**src/rtl/vga_pattern_gen_if.sv**
```systemverilog
// rtl/vga_pattern_gen_if.sv - video timing in / pixel out bundle for the pattern generator
interface vga_pattern_gen_if;
    logic        in_hs;
    logic        in_vs;
    logic        in_de;
    logic [10:0] in_x;
    logic [10:0] in_y;
    logic        out_hs;
    logic        out_vs;
    logic        out_de;
    logic [7:0]  out_r;
    logic [7:0]  out_g;
    logic [7:0]  out_b;

    modport master (
        output in_hs, in_vs, in_de, in_x, in_y,
        input  out_hs, out_vs, out_de, out_r, out_g, out_b
    );

    modport slave (
        input  in_hs, in_vs, in_de, in_x, in_y,
        output out_hs, out_vs, out_de, out_r, out_g, out_b
    );
endinterface

```
**src/rtl/vga_pattern_gen.sv**
```systemverilog
// rtl/vga_pattern_gen.sv - four-pattern test pixel source with 2-cycle timing-aligned output
module vga_pattern_gen #(
    parameter logic [10:0] H_ACTIVE  = 11'd1920,
    parameter logic [10:0] V_ACTIVE  = 11'd1080,
    parameter logic [10:0] BOX_SIZE  = 11'd64,
    parameter logic [10:0] BOX_STEP  = 11'd4,
    parameter logic [10:0] BAR_WIDTH = 11'd240
) (
    input  logic        clk,
    input  logic        rst,
    input  logic [1:0]  mode,
    output logic [7:0]  frame_cnt,
    vga_pattern_gen_if.slave vid
);
    logic        vs_d;
    logic        frame_tick;
    logic [1:0]  mode_q;
    logic [10:0] box_x;
    logic [10:0] box_y;
    logic        dir_x;
    logic        dir_y;
    logic [11:0] next_x;
    logic [11:0] next_y;

    logic        s1_hs;
    logic        s1_vs;
    logic        s1_de;
    logic [23:0] s1_rgb;

    logic [23:0] bar_rgb;
    logic [23:0] pix_rgb;
    logic        in_box;

    assign frame_tick = vs_d & ~vid.in_vs;

    // Returns {new_dir, new_pos}; dir 1 means moving towards larger coordinates.
    function automatic logic [11:0] box_next(input logic [10:0] pos, input logic dir,
                                             input logic [10:0] limit);
        logic [11:0] reach;
        reach = {1'b0, pos} + {1'b0, BOX_STEP} + {1'b0, BOX_SIZE};
        if (dir && (reach > {1'b0, limit}))
            box_next = {1'b0, limit - BOX_SIZE};
        else if (!dir && (pos < BOX_STEP))
            box_next = {1'b1, 11'd0};
        else if (dir)
            box_next = {1'b1, pos + BOX_STEP};
        else
            box_next = {1'b0, pos - BOX_STEP};
    endfunction

    assign next_x = box_next(box_x, dir_x, H_ACTIVE);
    assign next_y = box_next(box_y, dir_y, V_ACTIVE);

    // Bar index by comparator ladder so no divider is needed.
    always_comb begin
        bar_rgb = 24'h000000;
        if (vid.in_x < BAR_WIDTH)                 bar_rgb = 24'hFFFFFF;
        else if (vid.in_x < BAR_WIDTH * 11'd2)    bar_rgb = 24'hFFFF00;
        else if (vid.in_x < BAR_WIDTH * 11'd3)    bar_rgb = 24'h00FFFF;
        else if (vid.in_x < BAR_WIDTH * 11'd4)    bar_rgb = 24'h00FF00;
        else if (vid.in_x < BAR_WIDTH * 11'd5)    bar_rgb = 24'hFF00FF;
        else if (vid.in_x < BAR_WIDTH * 11'd6)    bar_rgb = 24'hFF0000;
        else if (vid.in_x < BAR_WIDTH * 11'd7)    bar_rgb = 24'h0000FF;
    end

    assign in_box = ({1'b0, vid.in_x} >= {1'b0, box_x}) &
                    ({1'b0, vid.in_x} <  ({1'b0, box_x} + {1'b0, BOX_SIZE})) &
                    ({1'b0, vid.in_y} >= {1'b0, box_y}) &
                    ({1'b0, vid.in_y} <  ({1'b0, box_y} + {1'b0, BOX_SIZE}));

    always_comb begin
        pix_rgb = 24'h000000;
        case (mode_q)
            2'd0: pix_rgb = bar_rgb;
            2'd1: pix_rgb = (vid.in_x[6] ^ vid.in_y[6]) ? 24'hFFFFFF : 24'h000000;
            2'd2: pix_rgb = {vid.in_x[10:3], vid.in_y[10:3], frame_cnt};
            default: pix_rgb = in_box ? 24'hFFFFFF : 24'h000040;
        endcase
    end

    // Frame-rate state; a pixel coinciding with a tick still sees the old box and mode.
    always_ff @(posedge clk) begin
        if (!rst) begin
            vs_d      <= 1'b0;
            frame_cnt <= 8'd0;
            mode_q    <= 2'd0;
            box_x     <= 11'd0;
            box_y     <= 11'd0;
            dir_x     <= 1'b1;
            dir_y     <= 1'b1;
        end else begin
            vs_d <= vid.in_vs;
            if (frame_tick) begin
                frame_cnt <= frame_cnt + 8'd1;
                mode_q    <= mode;
                {dir_x, box_x} <= next_x;
                {dir_y, box_y} <= next_y;
            end
        end
    end

    always_ff @(posedge clk) begin
        if (!rst) begin
            s1_hs      <= 1'b1;
            s1_vs      <= 1'b1;
            s1_de      <= 1'b0;
            s1_rgb     <= 24'h000000;
            vid.out_hs <= 1'b1;
            vid.out_vs <= 1'b1;
            vid.out_de <= 1'b0;
            vid.out_r  <= 8'd0;
            vid.out_g  <= 8'd0;
            vid.out_b  <= 8'd0;
        end else begin
            s1_hs      <= vid.in_hs;
            s1_vs      <= vid.in_vs;
            s1_de      <= vid.in_de;
            s1_rgb     <= pix_rgb;
            vid.out_hs <= s1_hs;
            vid.out_vs <= s1_vs;
            vid.out_de <= s1_de;
            {vid.out_r, vid.out_g, vid.out_b} <= s1_de ? s1_rgb : 24'h000000;
        end
    end
endmodule

```
**src/flat_wrapper.sv**
```systemverilog
// flat-port wrapper written by rule: the top's interface ports become plain ports
module vga_pattern_gen_flat 
#(
    parameter logic [10:0] H_ACTIVE  = 11'd1920,
    parameter logic [10:0] V_ACTIVE  = 11'd1080,
    parameter logic [10:0] BOX_SIZE  = 11'd64,
    parameter logic [10:0] BOX_STEP  = 11'd4,
    parameter logic [10:0] BAR_WIDTH = 11'd240
)
  (clk, rst, mode, frame_cnt, vid_in_hs, vid_in_vs, vid_in_de, vid_in_x, vid_in_y, vid_out_hs, vid_out_vs, vid_out_de, vid_out_r, vid_out_g, vid_out_b);
  vga_pattern_gen_if vid_i ();
  input  logic clk;
  input  logic rst;
  input  logic [1:0] mode;
  output logic [7:0] frame_cnt;
  input wire logic [$bits(vid_i.in_hs)-1:0] vid_in_hs;
  input wire logic [$bits(vid_i.in_vs)-1:0] vid_in_vs;
  input wire logic [$bits(vid_i.in_de)-1:0] vid_in_de;
  input wire logic [$bits(vid_i.in_x)-1:0] vid_in_x;
  input wire logic [$bits(vid_i.in_y)-1:0] vid_in_y;
  output wire logic [$bits(vid_i.out_hs)-1:0] vid_out_hs;
  output wire logic [$bits(vid_i.out_vs)-1:0] vid_out_vs;
  output wire logic [$bits(vid_i.out_de)-1:0] vid_out_de;
  output wire logic [$bits(vid_i.out_r)-1:0] vid_out_r;
  output wire logic [$bits(vid_i.out_g)-1:0] vid_out_g;
  output wire logic [$bits(vid_i.out_b)-1:0] vid_out_b;
  assign vid_i.in_hs = vid_in_hs;
  assign vid_i.in_vs = vid_in_vs;
  assign vid_i.in_de = vid_in_de;
  assign vid_i.in_x = vid_in_x;
  assign vid_i.in_y = vid_in_y;
  assign vid_out_hs = vid_i.out_hs;
  assign vid_out_vs = vid_i.out_vs;
  assign vid_out_de = vid_i.out_de;
  assign vid_out_r = vid_i.out_r;
  assign vid_out_g = vid_i.out_g;
  assign vid_out_b = vid_i.out_b;
  vga_pattern_gen #(.H_ACTIVE(H_ACTIVE), .V_ACTIVE(V_ACTIVE), .BOX_SIZE(BOX_SIZE), .BOX_STEP(BOX_STEP), .BAR_WIDTH(BAR_WIDTH)) u_core (.clk(clk), .rst(rst), .mode(mode), .frame_cnt(frame_cnt), .vid(vid_i));
endmodule
```
**config.mk**
```make
export PLATFORM = ihp-sg13g2
export DESIGN_NAME = vga_pattern_gen_flat
export DESIGN_NICKNAME = d
export VERILOG_FILES = /design/src/rtl/vga_pattern_gen_if.sv /design/src/rtl/vga_pattern_gen.sv /design/src/flat_wrapper.sv
export SDC_FILE = /design/constraint.sdc
export NUM_CORES = 1
export LEC_CHECK = 0
export BUFFER_PORTS_ARGS = -buffer_cell sg13g2_buf_2
export CAP_MARGIN = 15
export CORE_UTILIZATION = 45
export CTS_CLUSTER_SIZE = 5
export DETAILED_ROUTE_END_ITERATION = 8
export PLACE_DENSITY = 0.68
export SLEW_MARGIN = 30
export SYNTH_ARGS = -nofsm -noshare
export SYNTH_HDL_FRONTEND = slang
export SYNTH_SLANG_ARGS = --single-unit
```
**constraint.sdc**
```tcl
create_clock -name clk -period 1.45 [get_ports clk]
set_clock_uncertainty 0.2 [all_clocks]
set_input_delay 0.29 -clock clk [delete_from_list [all_inputs] [get_ports clk]]
set_output_delay 0.29 -clock clk [all_outputs]
set_load 0.02 [all_outputs]
```
Yosys cells after proc, flatten, opt, wreduce, memory -nomap -nowiden

Index checks and enable logic that the tools add are counted.

Flip-flop bits (word level): 89
Bits of input ports: 29
Output and inout bits: 35
Logic and storage cells: 75

$add $sub $neg: 11
Order comparisons: 15
Equal/unequal tests: 2
Multiplexer cells: 16
Bitwise gates (word level): 6
Reductions and logical operators: 8

Operator list:

| cell                                                  | number |
|---|---|
| two-way mux 24 bit                                    | 8 |
| two-way mux 12 bit                                    | 6 |
| case mux 24 bit (3 select lines)                      | 1 |
| < comparator 11 bit (second input constant)           | 3 |
| adder 11 x 3 -> 12 bit (second input constant)        | 2 |
| adder 11 x 7 -> 12 bit (second input constant)        | 2 |
| adder 12 x 7 -> 12 bit (second input constant)        | 2 |
| > comparator 12 x 11 -> 1 bit (second input constant) | 2 |
| < comparator 11 x 12 -> 1 bit                         | 2 |
| adder 11 x 3 -> 11 bit (second input constant)        | 2 |
| greater-or-equal comparator 11 bit                    | 2 |
| < comparator 11 x 10 -> 1 bit (second input constant) | 2 |
| < comparator 11 x 3 -> 1 bit (second input constant)  | 2 |
| subtractor 11 x 3 -> 11 bit (second input constant)   | 2 |
| < comparator 11 x 8 -> 1 bit (second input constant)  | 1 |
| < comparator 11 x 9 -> 1 bit (second input constant)  | 1 |
| adder 8 x 1 -> 8 bit (second input constant)          | 1 |
| two-way mux 8 bit                                     | 1 |
| AND 1 bit                                             | 4 |
| logical AND 1 bit                                     | 4 |
| == test 2 x 1 -> 1 bit (second input constant)        | 1 |
| == test 2 bit (second input constant)                 | 1 |
| logical NOT 1 bit                                     | 2 |
| logical NOT 2 bit                                     | 1 |
| 3 further kinds                                       | 3 |

Longest topological paths before layout

Gate-level depths: netlist (run 1).

Depth after elaboration: 9
Gate-level depth with buffers: 11
Mapped depth without buffers: 7

Worst setup path after synthesis (run 1)

No wires, ideal clock.

Path type: input port to flip-flop
Start: input port vid_in_x[9]
End: register u_core.s1_rgb[22]
Data arrival time: 1.160 ns
Data required time: 1.128 ns
Setup slack: -0.032 ns
Stages on the path: 10
Path buffers: 3
Path through: buf_8 > nor2b_2 > nor4_1 > a221oi_1 > nand4_1 > nor2b_1 > nand4_1 > buf_4 > buf_8 > nand3_1

Longest elaborated chain between the ends: 8

Ends and longest elaborated chain:

| what                                 | line                   | source |
|---|---|---|
| from (decl)                          | flat_wrapper.sv:19     | `input wire logic [$bits(vid_i.in_x)-1:0] vid_in_x;` |
| < comparator 11 bit                  | vga_pattern_gen.sv:62  | `else if (vid.in_x < BAR_WIDTH * 11'd6) bar_rgb = 24'hFF0000;` |
| two-way mux 24 bit                   | vga_pattern_gen.sv:62  |  |
| two-way mux 24 bit                   | vga_pattern_gen.sv:61  | `else if (vid.in_x < BAR_WIDTH * 11'd5) bar_rgb = 24'hFF00FF;` |
| two-way mux 24 bit                   | vga_pattern_gen.sv:60  | `else if (vid.in_x < BAR_WIDTH * 11'd4) bar_rgb = 24'h00FF00;` |
| two-way mux 24 bit                   | vga_pattern_gen.sv:59  | `else if (vid.in_x < BAR_WIDTH * 11'd3) bar_rgb = 24'h00FFFF;` |
| two-way mux 24 bit                   | vga_pattern_gen.sv:58  | `else if (vid.in_x < BAR_WIDTH * 11'd2) bar_rgb = 24'hFFFF00;` |
| two-way mux 24 bit                   | vga_pattern_gen.sv:57  | `if (vid.in_x < BAR_WIDTH) bar_rgb = 24'hFFFFFF;` |
| case mux 24 bit (3 select lines) (*) | vga_pattern_gen.sv:73  | `case (mode_q)` |
| to (signal assigned)                 | vga_pattern_gen.sv:118 | `s1_rgb <= pix_rgb;` |
| to (decl)                            | vga_pattern_gen.sv:28  | `logic [23:0] s1_rgb;` |

Every way passes the cells marked *; elsewhere a longest branch is shown, timed or not.
A chain may end at the register's enable or synchronous reset.

Worst setup path after layout (run 1)

Start: register u_core.box_y[8]
End: register u_core.s1_rgb[3]

Longest elaborated chain between the ends: 5

Ends and longest elaborated chain:

| what                                                                                | line                                         | source |
|---|---|---|
| from (decl)                                                                         | vga_pattern_gen.sv:19                        | `logic [10:0] box_y;` |
| from (signal assigned)                                                              | vga_pattern_gen.sv:97                        | `{dir_y, box_y} <= next_y;` |
| adder 11 x 7 -> 12 bit / greater-or-equal comparator 11 bit (equally long branches) | vga_pattern_gen.sv:69, vga_pattern_gen.sv:68 |  |
| < comparator 11 x 12 -> 1 bit / AND 1 bit (equally long branches)                   | vga_pattern_gen.sv:69, vga_pattern_gen.sv:67 |  |
| AND 1 bit (*)                                                                       | vga_pattern_gen.sv:68                        | `({1'b0, vid.in_y} >= {1'b0, box_y}) &` |
| two-way mux 24 bit (*)                                                              | vga_pattern_gen.sv:77                        | `default: pix_rgb = in_box ? 24'hFFFFFF : 24'h000040;` |
| case mux 24 bit (3 select lines) (*)                                                | vga_pattern_gen.sv:73                        |  |

Marked as above.

==> Flow_metrics.wiki, run 1 <==
{| class="wikitable"
! Metric !! Value
|-
| Run status || finished, violations left
|-
| Failing checks || fanout limit, setup timing
|-
| Power density cells || 460 nW/µm²
|-
| Share of total power in sequential cells || 0.643
|-
| Cell class contributing the biggest share of worst-path delay || buffers and inverters
|-
| Internal power component || 0.00426 W
|-
| Max-cap violations || 0
|-
| Net total in the final layout || 836
|-
| Largest net degree at the start of global routing || 17
|-
| Count of placed standard cells including taps || 768
|-
| Worst Path Buf+Inv || 4
|-
| DRC Markers || 0
|-
| Clock root cell || sg13g2_buf_4
|-
| Per-instance average area after synthesis || 15.7 µm²
|-
| Sum Neg Setup Slack || -2.01 ns
|-
| Global-route wire length before repair || 25500 µm
|-
| Worst endpoint data arrival time || 1.58 ns
|-
| Combinational fraction of design power || 0.066
|-
| Diodes inserted || 0
|-
| Synthesized netlist cell count || 553
|-
| Area of the core region || 18800 µm²
|-
| Number of sinks on the clock net || 85
|-
| Synth-to-Final Area Change || 27.4%
|-
| Final standard cell count with taps included and fillers excluded || 816
|-
| Slew of the pin with the lowest slew margin || 0.202 ns
|-
| Clock buffer count from CTS || 17
|-
| Startpoint of the most critical setup path || u_core.box_y[8]
|-
| Startpoint type of the worst setup path || register
|-
| Peak supply drop || 6.25 mV
|-
| Starting density of the core || 0.461
|-
| Total congestion overflow after global routing || 0
|-
| Depth of the CTS H-tree || 4
|-
| Final-report max-slew violation count || 0
|-
| Clk network pwr share || 0.292
|-
| Yosys warns || 1
|-
| Largest stage delay on the critical path || 0.23 ns
|-
| Total iterations of the first detailed-routing run || 4
|-
| Switching power of the nets || 0.000828 W
|-
| Post-detailed-route count of antenna-violating nets || 0
|-
| Number of well-tap cells placed || 0
|-
| Avg WL per Cell || 19.5 µm
|-
| Total cell area at the placement stage || 10200 µm²
|-
| Buffers added on ports || 59
|-
| Critical-path maximum fanout || 7
|-
| Cell area after synthesis || 8670 µm²
|-
| Number of global-route vias before repair || 4191
|-
| Antenna violations before repair || 0
|-
| Die area || 30200 µm²
|-
| Leak || 540 nW
|-
| Fraction of layout instances using a drive strength above 1 || 0.181
|-
| Post-route worst setup slack || -0.109 ns
|-
| Unrepaired setup endpoints after global routing || yes
|-
| Horizontal extent of the die || 174 µm
|-
| Sequential area share after synthesis || 0.480
|-
| Number of max-fanout violations in the final report || 1
|-
| CTS tree || built
|-
| Final weighted congestion in routability-driven placement || 0.487
|-
| Avg Vias per Cell || 5.21
|-
| Highest attainable clock frequency || 642 MHz
|-
| Clock transition at the registers of the reported paths || 0.04 ns
|-
| HP Class || in2reg
|-
| Longest Clk Path Bufs || 2
|-
| Placement Setup Slack || -0.353 ns
|-
| Dominant register cell in the synthesized netlist || sg13g2_dfrbpq_1
|-
| Final clock period utilization by the worst path || 1.07
|-
| Min-Delay Startpoint || rst
|-
| Total power || 0.00508 W
|-
| Critical-path cell with the highest stage delay || sg13g2_dfrbpq_2
|-
| List of cells traversed by the critical path || buf_8 > buf_8 > a21oi_2 > o21ai_1 > a221oi_1 > o21ai_1 > nand4_1 > nand4_1 > buf_4 > buf_4 > nand2_1
|-
| Die Y-Extent || 174 µm
|-
| FF+latch count, synth || 85
|-
| Layout fillers || 1052
|-
| Classification of the worst setup path || reg2reg
|-
| WP data required || 1.47 ns
|-
| Switching share of power || 0.163
|-
| Number of placement rows || 36
|-
| HPWL after DPL || 12400 µm
|-
| Critical register-to-register path startpoint || u_core.box_y[8]
|-
| Iter 0 DRT Violations || 310
|-
| Number of hold violations in the final report || 0
|-
| Total via count in the routed design || 4250
|-
| # setup viols final || 25
|-
| Wirelength, routed || 15900 µm
|-
| Fin area || 11000 µm²
|-
| Worst setup EP type || register
|-
| Time the final worst path needs with I/O delays and setup || 1.56 ns
|-
| Boundary Pins || 64
|-
| Overall global routing resource usage || 0.0716
|-
| Worst slew margin relative to its limit || 0.920
|-
| Synth unique cells || 34
|-
| Worst-Skew Late Latency || 0.34 ns
|}
-- Yosys cell counts, types with 4 or more instances --
cell type         n  share of area
sg13g2_a21o_1     9          0.013
sg13g2_a21oi_1   47          0.049
sg13g2_a221oi_1  10          0.017
sg13g2_a22oi_1   10          0.013
sg13g2_and2_1    40          0.042
sg13g2_buf_1     22          0.018
sg13g2_buf_2     13          0.014
sg13g2_buf_4      6          0.010
sg13g2_buf_8     11          0.030
sg13g2_dfrbpq_1  85           0.48
sg13g2_inv_1     21          0.013
sg13g2_nand2_1   48          0.040
sg13g2_nand2_2    4         0.0050
sg13g2_nand2b_1  31          0.032
sg13g2_nand3_1   29          0.030
sg13g2_nand4_1    9          0.011
sg13g2_nor2_1    39          0.033
sg13g2_nor2b_1   17          0.018
sg13g2_nor3_1    12          0.013
sg13g2_nor4_1     4         0.0050
sg13g2_o21ai_1   45          0.047
sg13g2_or2_1      6         0.0063
sg13g2_xnor2_1    9          0.015
sg13g2_xor2_1     8          0.013
-- cells by family after synthesis --
family,after synthesis,synth area share
AND/OR/NAND/NOR,252,0.258
AO/OA/AOI/OAI,122,0.140
flip-flops,85,0.480
buffers and inverters,73,0.0852
XOR/XNOR,17,0.0285
multiplexers,3,0.00628
other,1,0.000837
-- layout by cell type, fill, tap and decap left out, types with 5 or more instances in the layout --
master,n
sg13g2_a21o_1,9
sg13g2_a21oi_1,44
sg13g2_a221oi_1,10
sg13g2_a22oi_1,10
sg13g2_and2_1,38
sg13g2_buf_1,99
sg13g2_buf_2,84
sg13g2_buf_4,5
sg13g2_buf_8,24
sg13g2_dfrbpq_1,79
sg13g2_dfrbpq_2,6
sg13g2_dlygate4sd3_1,8
sg13g2_inv_1,31
sg13g2_nand2_1,44
sg13g2_nand2_2,8
sg13g2_nand2b_1,31
sg13g2_nand3_1,29
sg13g2_nand4_1,9
sg13g2_nor2_1,37
sg13g2_nor2b_1,12
sg13g2_nor2b_2,7
sg13g2_nor3_1,12
sg13g2_o21ai_1,45
sg13g2_or2_1,6
sg13g2_tiehi,85
sg13g2_xnor2_1,9
sg13g2_xor2_1,8
-- cell type report --
cell class	count	area (µm²)	share of cell area
sequential	85	4170	0.378
multi-input combinational	394	3830	0.347
timing repair buffer	203	1860	0.168
tie	85	617	0.0558
clock buffer	17	392	0.0355
inverter	21	116	0.0105
clock inverter	11	59.9	0.00542
-- metrics by stage --
| stage | util | hold WS (ns) |
|---|---|---|
| 2_1_floorplan | - | 0.0440 |
| 3_3_place_gp | 0.541 | 0.0457 |
| 3_5_place_dp | 0.541 | 0.0468 |
| 4_1_cts | 0.575 | 0.0133 |
| 5_1_grt | 0.587 | 0.0402 |
| 6_report | 0.587 | 0.0436 |
-- per-layer routing --
metal | wire length (µm) | share of wire | GRT usage
Metal5 | 0 | 0 | 0
Metal2 | 8760 | 0.55 | 0.190
Metal4 | 617 | 0.039 | 0.00314
Metal3 | 6520 | 0.41 | 0.104
-- worst paths after layout --
check / to / slack (ns) / depth (start not counted)
setup / recovery: u_core.s1_rgb[3] / -0.11 / 11
hold / removal: u_core.dir_x / 0.04 / 3
setup reg to reg: u_core.s1_rgb[3] / -0.11 / 11
hold reg to reg: u_core.vid.out_r[4] / 0.05 / 1
-- timing repair --
action / 4_1_cts / 5_1_grt
resized for setup: 15 / 28
endpoints found under the setup margin: 29 / 43
setup buffers: 4 / 8
pin swaps: 6 / 10
hold endpoints to repair: 7 / 1
hold buffers: 7 / 1
-- registers in the layout, summed over array words and instances (netlist names), 2 cells and up --
signal and flops:
u_core.box_x 9, u_core.vid.out_g 8, u_core.box_y 9, u_core.vid.out_r 8
u_core.vid.out_b 8, u_core.mode_q 2, u_core.s1_rgb 24, u_core.frame_cnt 8
-- power groups by stage --
| stage | clock (W) | sequential [W] | combinational [W] |
|---|---|---|---|
| final | 0.00148 | 0.00327 | 0.000335 |
| after global routing | 0.00162 | 0.00327 | 0.000375 |
| after CTS | 0.00153 | 0.00327 | 0.000327 |
| after detailed placement | 0 | 0.00330 | 0.000313 |
| after global placement | 0 | 0.00330 | 0.000305 |
| after floorplan | 0 | 0.00331 | 0.000199 |
-- tightest hold or removal path: cells and delay by family --
family,cells,cell delay [ns]
and+or+nand+nor,1,0.07
buffers and inverters,2,0.18
(Power assumes the default switching activity.)
==> run 2, diff against run 1 <==
ABC_AREA = 1   (was not set)
ABC_CLOCK_PERIOD_IN_PS = 1450   (was not set)
==> run 2 against run 1 <==
Net effect: the flow still finishes with violations (fanout limit, setup timing); hold slack worse by 0.026 ns; global-route usage is 0.32 points higher; via count is 7.6% higher; core utilization is 5.2 points higher; power is 23% higher; maximum frequency is 2.8% higher; clock power is 64% higher; highest routed layer is now Metal5.
==> Flow_metrics.wiki, run 2 <==
{| class="wikitable"
! Metric !! Value
|-
| Clock transition at the registers of the reported paths || 0.03 ns
|-
| Total power || 0.00627 W
|-
| Die area || 30500 µm²
|-
| Worst slew margin relative to its limit || 0.923
|-
| Proportion of netlist area held by the largest area contributor || 0.474
|-
| Run status || finished, violations left
|-
| Layout fillers || 998
|-
| Startpoint type of the worst setup path || register
|-
| Unrepaired setup endpoints after global routing || yes
|-
| Final clock period utilization by the worst path || 1.05
|-
| Boundary Pins || 64
|-
| Area of the core region || 18900 µm²
|-
| Failing checks || fanout limit, setup timing
|-
| WP data required || 1.42 ns
|-
| Number of max-fanout violations in the final report || 1
|-
| Die Y-Extent || 175 µm
|-
| Horizontal extent of the die || 175 µm
|-
| Amount of wire on Metal4 after detailed routing || 725 µm
|-
| Number of hold violations in the final report || 0
|-
| Synth unique cells || 32
|-
| Main area contributors after synthesis || sg13g2_dfrbpq_1 47%, sg13g2_nand2_1 7.4%, sg13g2_nor2b_1 6.3%, sg13g2_nor2_1 5.2%, sg13g2_a21oi_1 3.5%
|-
| Starting density of the core || 0.463
|-
| Sum Neg Setup Slack || -1.16 ns
|-
| FF+latch count, synth || 85
|-
| Total via count in the routed design || 4572
|-
| Wirelength, routed || 16400 µm
|-
| Leading cell type in the layout, fill and taps excluded || sg13g2_buf_1
|-
| Sequential area share after synthesis || 0.474
|-
| Flip-flop count of the largest register after layout || 24
|-
| Cell type with the largest total area after synthesis || sg13g2_dfrbpq_1
|-
| Ranking of synthesized cells by instance count || 89 x sg13g2_nand2_1, 85 x sg13g2_dfrbpq_1, 63 x sg13g2_nor2_1, 61 x sg13g2_nor2b_1, 53 x sg13g2_inv_1
|-
| Largest reg by FF count || u_core.s1_rgb
|-
| Post-detailed-route count of antenna-violating nets || 0
|-
| Time the final worst path needs with I/O delays and setup || 1.52 ns
|-
| Clock buffer count from CTS || 17
|-
| Total iterations of the first detailed-routing run || 5
|-
| Diodes inserted || 0
|-
| Final weighted congestion in routability-driven placement || 0.463
|-
| Total congestion overflow after global routing || 0
|-
| # setup viols final || 35
|-
| Finished Core Util || 0.639
|-
| Routed wl Metal3 || 6400 µm
|-
| Largest net degree at the start of global routing || 17
|-
| Cell with the most instances after synthesis || sg13g2_nand2_1
|-
| Power density cells || 519 nW/µm²
|-
| CTS tree || built
|-
| Registers with the most flip-flops || u_core.s1_rgb (24), u_core.box_x (9), u_core.box_y (9)
|-
| Footprint of the multi-input gates || 3960 µm²
|-
| Iter 0 DRT Violations || 348
|-
| Critical register-to-register path startpoint || u_core.box_y[7]
|-
| Register area || 4180 µm²
|-
| HPWL after DPL || 12800 µm
|-
| Number of placement rows || 36
|-
| Dominant register cell in the synthesized netlist || sg13g2_dfrbpq_1
|-
| Fraction of layout instances using a drive strength above 1 || 0.242
|-
| Depth of the CTS H-tree || 4
|-
| Antenna violations before repair || 0
|-
| Avg Vias per Cell || 5.01
|-
| Leading cell types in the layout, fill and taps excluded || 147 x sg13g2_buf_1, 85 x sg13g2_tiehi, 78 x sg13g2_buf_2
|-
| Yosys warns || 1
|-
| Total routed wire length on the Metal2 layer || 9250 µm
|-
| Synthesized netlist cell count || 587
|-
| Worst-Skew Late Latency || 0.30 ns
|-
| Cell area after synthesis || 8780 µm²
|-
| Slew of the pin with the lowest slew margin || 0.193 ns
|-
| Startpoint of the most critical setup path || u_core.box_y[7]
|-
| Classification of the worst setup path || reg2reg
|-
| Number of sinks on the clock net || 85
|-
| Overall global routing resource usage || 0.0748
|-
| Post-route worst setup slack || -0.0662 ns
|-
| Number of well-tap cells placed || 0
|-
| Synth-to-Final Area Change || 37.9%
|-
| Global-route wire length before repair || 26600 µm
|-
| Leak || 504 nW
|-
| HP Class || in2reg
|-
| Avg WL per Cell || 18.0 µm
|-
| Buffers added on ports || 59
|-
| Worst setup EP type || register
|-
| Worst endpoint data arrival time || 1.48 ns
|-
| Highest attainable clock frequency || 660 MHz
|-
| Max-cap violations || 0
|-
| Critical-path maximum fanout || 8
|-
| Final-report max-slew violation count || 0
|-
| Number of global-route vias before repair || 4536
|-
| DRC Markers || 0
|-
| Net total in the final layout || 932
|-
| Peak supply drop || 9.21 mV
|-
| Min-Delay Startpoint || mode[1]
|-
| Longest Clk Path Bufs || 2
|-
| Per-instance average area after synthesis || 15.0 µm²
|-
| Clock root cell || sg13g2_buf_8
|}
[run 2: changes by cell type in the layout (fill, tap and decap cells not counted), moves of 15 or more]
cell | before | now
sg13g2_buf_16 | 0 | 18
sg13g2_nand2b_1 | 31 | 10
sg13g2_o21ai_1 | 45 | 28
sg13g2_buf_1 | 99 | 147
sg13g2_nor2_1 | 37 | 55
sg13g2_nor3_2 | 0 | 23
sg13g2_nor2b_1 | 12 | 59
sg13g2_buf_8 | 24 | 9
sg13g2_a21oi_1 | 44 | 27
sg13g2_nand2_1 | 44 | 73
sg13g2_and2_1 | 38 | 2
sg13g2_inv_1 | 31 | 58
sg13g2_nor2_2 | 2 | 23
sg13g2_nand2_2 | 8 | 31
[run 2: final timing paths]
path	endpoint	slack, ns	cells after the start
worst max-delay path	u_core.s1_rgb[12]	-0.07	13
worst min register to register	u_core.vid.out_g[6]	0.05	1
worst max register to register	u_core.s1_rgb[12]	-0.07	13
worst min-delay path	u_core.mode_q[1]	0.02	3
[run 2: power by group]
part	internal [W]	total, W	switching (W)
registers	0.00328	0.00330	0.0000214
logic	0.000268	0.000551	0.000283
clock network	0.00167	0.00242	0.000749
[run 2: cells by family (layout without fill, tap and decap cells)]
logic type      count (synthesis)  count (layout)  share of synthesized area
compound gates                 80              80                     0.0893
xor+xnor                       15              15                     0.0248
simple gates                  315             315                      0.314
buf+inv                        91             332                     0.0961
flops                          85              85                      0.474
other cells                     1              85                   0.000827
[run 2: critical path, stage by stage, from the launching register on]
cell	delay (ns)
sg13g2_dfrbpq_2	0.22
sg13g2_nand3_1	0.11
sg13g2_nand2_1	0.05
sg13g2_and2_1	0.11
sg13g2_inv_2	0.04
sg13g2_a22oi_1	0.10
sg13g2_nand2_2	0.06
sg13g2_a21oi_2	0.08
sg13g2_nand2_2	0.05
sg13g2_nor2b_2	0.07
sg13g2_buf_8	0.10
sg13g2_buf_16	0.08
sg13g2_nor3_2	0.03
sg13g2_nor2b_1	0.08
[run 2: cell type report]
type | instances | area share
Multi-Input combinational cell | 410 | 0.327
Clock buffer | 17 | 0.0619
Timing Repair Buffer | 242 | 0.179
Inverter | 62 | 0.0304
Tie cell | 85 | 0.0510
Sequential cell | 85 | 0.346
Clock inverter | 11 | 0.00495
[run 2: timing repair]
item / 4_1_cts / 5_1_grt
pin swaps: 14 / 19
endpoints found under the setup margin: 40 / 42
hold endpoints to repair: 4 / 0
setup buffers: 21 / 13
resized for setup: 41 / 36
hold buffers: 4 / 0
[run 2: stage by stage]
step | hold slack (ns) | std cells | worst slack [ns] | area, µm²
floorplan | 0.0464 | 671 | -0.0258 | 9430
global placement | 0.0488 | 848 | -0.252 | 10600
detailed placement | 0.0493 | 850 | -0.322 | 10600
CTS | 0.0142 | 903 | -0.0441 | 11900
global route | 0.0147 | 912 | -0.178 | 12100
finish | 0.0179 | 912 | -0.0662 | 12100
[run 2: per-layer routing]
| layer | GRT usage | share of wire |
|---|---|---|
| Metal2 | 0.203 | 0.56 |
| Metal5 | 0 | 0.00031 |
| Metal3 | 0.106 | 0.39 |
| Metal4 | 0.00208 | 0.044 |
==> run 3, diff against run 2 <==
BUFFER_PORTS_ARGS = not set   (was -buffer_cell sg13g2_buf_2)
CORE_ASPECT_RATIO = 1.1   (was not set)
DONT_BUFFER_PORTS = 1   (was not set)
HOLD_SLACK_MARGIN = 0.15   (was not set)
PLACE_DENSITY = not set   (was 0.68)
==> run 3 against run 2 <==
Net effect: the flow still finishes with violations (fanout limit, setup timing); sequential cell count is the same; maximum frequency shrank 2.0%; register-to-register slack lost 0.03 ns; first-iteration DRC count shrank 29%; critical path type unchanged; clock power is essentially flat; die area is essentially flat.
==> Flow_metrics.wiki, run 3 (synthesis gave the netlist of run 2 again) <==
{| class="wikitable"
! Metric !! Value
|-
| Die area || 30500 µm²
|-
| Critical register-to-register path startpoint || u_core.box_y[3]
|-
| Worst setup EP type || register
|-
| Iter 0 DRT Violations || 246
|-
| Clock buffer count from CTS || 17
|-
| Number of placement rows || 38
|-
| Reg-to-reg slack, setup || -0.1 ns
|-
| Leading cell types in the layout, fill and taps excluded || 126 x sg13g2_buf_1, 85 x sg13g2_tiehi, 79 x sg13g2_dfrbpq_1
|-
| Highest attainable clock frequency || 646 MHz
|-
| Starting density of the core || 0.461
|-
| Total via count in the routed design || 4407
|-
| Final clock period utilization by the worst path || 1.07
|-
| Avg Vias per Cell || 5.03
|-
| Number of max-fanout violations in the final report || 2
|-
| Total congestion overflow after global routing || 0
|-
| Peak supply drop || 15.1 mV
|-
| Post-detailed-route count of antenna-violating nets || 0
|-
| Flip-flop count of the largest register after layout || 24
|-
| Diodes inserted || 0
|-
| End of the worst hold path || u_core.s1_rgb[14]
|-
| Total power || 0.00630 W
|-
| # setup viols final || 32
|-
| Number of hold violations in the final report || 0
|-
| Boundary Pins || 64
|-
| Fraction of layout instances using a drive strength above 1 || 0.153
|-
| CTS tree || built
|-
| HPWL after DPL || 11700 µm
|-
| Antenna violations before repair || 0
|-
| Depth of the CTS H-tree || 4
|-
| Total iterations of the first detailed-routing run || 4
|-
| Unrepaired setup endpoints after global routing || yes
|-
| Largest reg by FF count || u_core.s1_rgb
|-
| Worst r2r dst || u_core.box_y[7]
|-
| Critical-path maximum fanout || 3
|-
| Fin area || 12100 µm²
|-
| Buffers added on ports || 0
|-
| Clock root cell || sg13g2_buf_8
|-
| Area of the core region || 19000 µm²
|-
| DRC Markers || 0
|-
| HP Class || in2reg
|-
| Leak || 517 nW
|-
| Clock transition at the registers of the reported paths || 0.03 ns
|-
| Wirelength, routed || 16600 µm
|-
| Footprint of the multi-input gates || 3910 µm²
|-
| Startpoint of the most critical setup path || u_core.box_y[3]
|-
| Layout fillers || 977
|-
| Final weighted congestion in routability-driven placement || 0.457
|-
| Total cell area at the placement stage || 9890 µm²
|-
| Number of global-route vias before repair || 4355
|-
| Failing checks || fanout limit, setup timing
|-
| Net total in the final layout || 897
|-
| Worst endpoint data arrival time || 1.51 ns
|-
| Power density cells || 521 nW/µm²
|-
| WP data required || 1.42 ns
|-
| Min-Delay Startpoint || vid_in_y[9]
|-
| Slew of the pin with the lowest slew margin || 0.514 ns
|-
| Placement Setup Slack || -0.213 ns
|-
| Largest net degree at the start of global routing || 38
|-
| Die Y-Extent || 181 µm
|-
| Number of cells on the worst hold path || 5
|-
| Number of sinks on the clock net || 85
|-
| Worst Reg-to-Reg Cells || 11
|-
| Number of well-tap cells placed || 0
|-
| Overall global routing resource usage || 0.0741
|-
| Worst-Skew Late Latency || 0.29 ns
|-
| Longest Clk Path Bufs || 2
|-
| Global-route wire length before repair || 26300 µm
|-
| Horizontal extent of the die || 168 µm
|-
| Run status || finished, violations left
|-
| Classification of the worst setup path || reg2reg
|-
| Final-report max-slew violation count || 0
|-
| Leading cell type in the layout, fill and taps excluded || sg13g2_buf_1
|-
| Avg WL per Cell || 18.9 µm
|-
| Registers with the most flip-flops || u_core.s1_rgb (24), u_core.box_x (9), u_core.box_y (9)
|-
| Time the final worst path needs with I/O delays and setup || 1.55 ns
|-
| Post-route worst setup slack || -0.0976 ns
|-
| Max-cap violations || 0
|-
| Finished Core Util || 0.636
|-
| Startpoint type of the worst setup path || register
|-
| Register area || 4170 µm²
|-
| Worst slew margin relative to its limit || 0.795
|-
| Synth-to-Final Area Change || 37.9%
|}
run 3: changes by cell type in the layout (fill, tap and decap cells not counted), moves of 4 or more:
cell / previous run / this run
sg13g2_buf_2: 78 / 14
sg13g2_dlygate4sd3_1: 4 / 58
sg13g2_buf_1: 147 / 126
sg13g2_dfrbpq_1: 74 / 79
sg13g2_dfrbpq_2: 11 / 6
sg13g2_nor2_1: 55 / 60
sg13g2_nor2_2: 23 / 18
sg13g2_nand2_1: 73 / 77
sg13g2_nand2_2: 31 / 27
run 3: what timing repair did:
action | CTS | global route
endpoints found under the hold margin | 75 | 33
cloned | 0 | 0
gates resized for setup | 24 | 29
pin swaps | 9 | 19
setup buffers | 20 | 12
hold buffers | 46 | 13
setup endpoints to repair | 36 | 46
run 3: layout make-up:
cell class,count,area share
Clock buffer,17,0.0619
Clock inverter,11,0.00495
Inverter,62,0.0300
Multi-Input combinational cell,410,0.323
Sequential cell,85,0.345
Tie cell,85,0.0510
Timing Repair Buffer,207,0.184
run 3: per-stage QoR:
step / setup TNS, ns / std cells / hold slack [ns]
detailed placement: -4.73 / 766 / 0.0502
CTS: -2.11 / 852 / -0.109
floorplan: -0.466 / 671 / 0.0464
global placement: -3.95 / 766 / 0.0511
finish: -1.48 / 877 / 0.122
global route: -5.47 / 877 / 0.155
run 3: per-layer routing:
| layer | share of wire | global-route usage | wire (µm) |
|---|---|---|---|
| Metal2 | 0.60 | 0.207 | 9890 |
| Metal3 | 0.37 | 0.102 | 6210 |
| Metal4 | 0.030 | 0 | 495 |
| Metal5 | 0 | 0 | 0 |
run 3: critical path, cell delays in order (launching register included):
cell and delay, ns:
sg13g2_dfrbpq_2 0.20, sg13g2_buf_8 0.08, sg13g2_buf_2 0.08, sg13g2_nand2_2 0.05, sg13g2_inv_1 0.04, sg13g2_nand3_1 0.14
sg13g2_buf_1 0.11, sg13g2_o21ai_1 0.12, sg13g2_o21ai_1 0.11, sg13g2_xnor2_1 0.11, sg13g2_o21ai_1 0.10, sg13g2_a21oi_1 0.07
run 3: worst max path at each step:
stage	endpoint	slack (ns)	cells after the start
5_1_grt	u_core.box_y[7]	-0.20	11
4_1_cts	u_core.s1_rgb[19]	-0.09	16
6_report	u_core.box_y[7]	-0.1	11
2_1_floorplan	u_core.s1_rgb[15]	-0.03	16
3_3_place_gp	u_core.s1_rgb[1]	-0.19	16
3_5_place_dp	u_core.s1_rgb[14]	-0.21	16
run 3: power by group:
| part | switching, W | internal [W] | total [W] |
|---|---|---|---|
| clock | 0.000756 | 0.00167 | 0.00243 |
| sequential | 0.0000287 | 0.00328 | 0.00331 |
| combinational | 0.000249 | 0.000315 | 0.000564 |
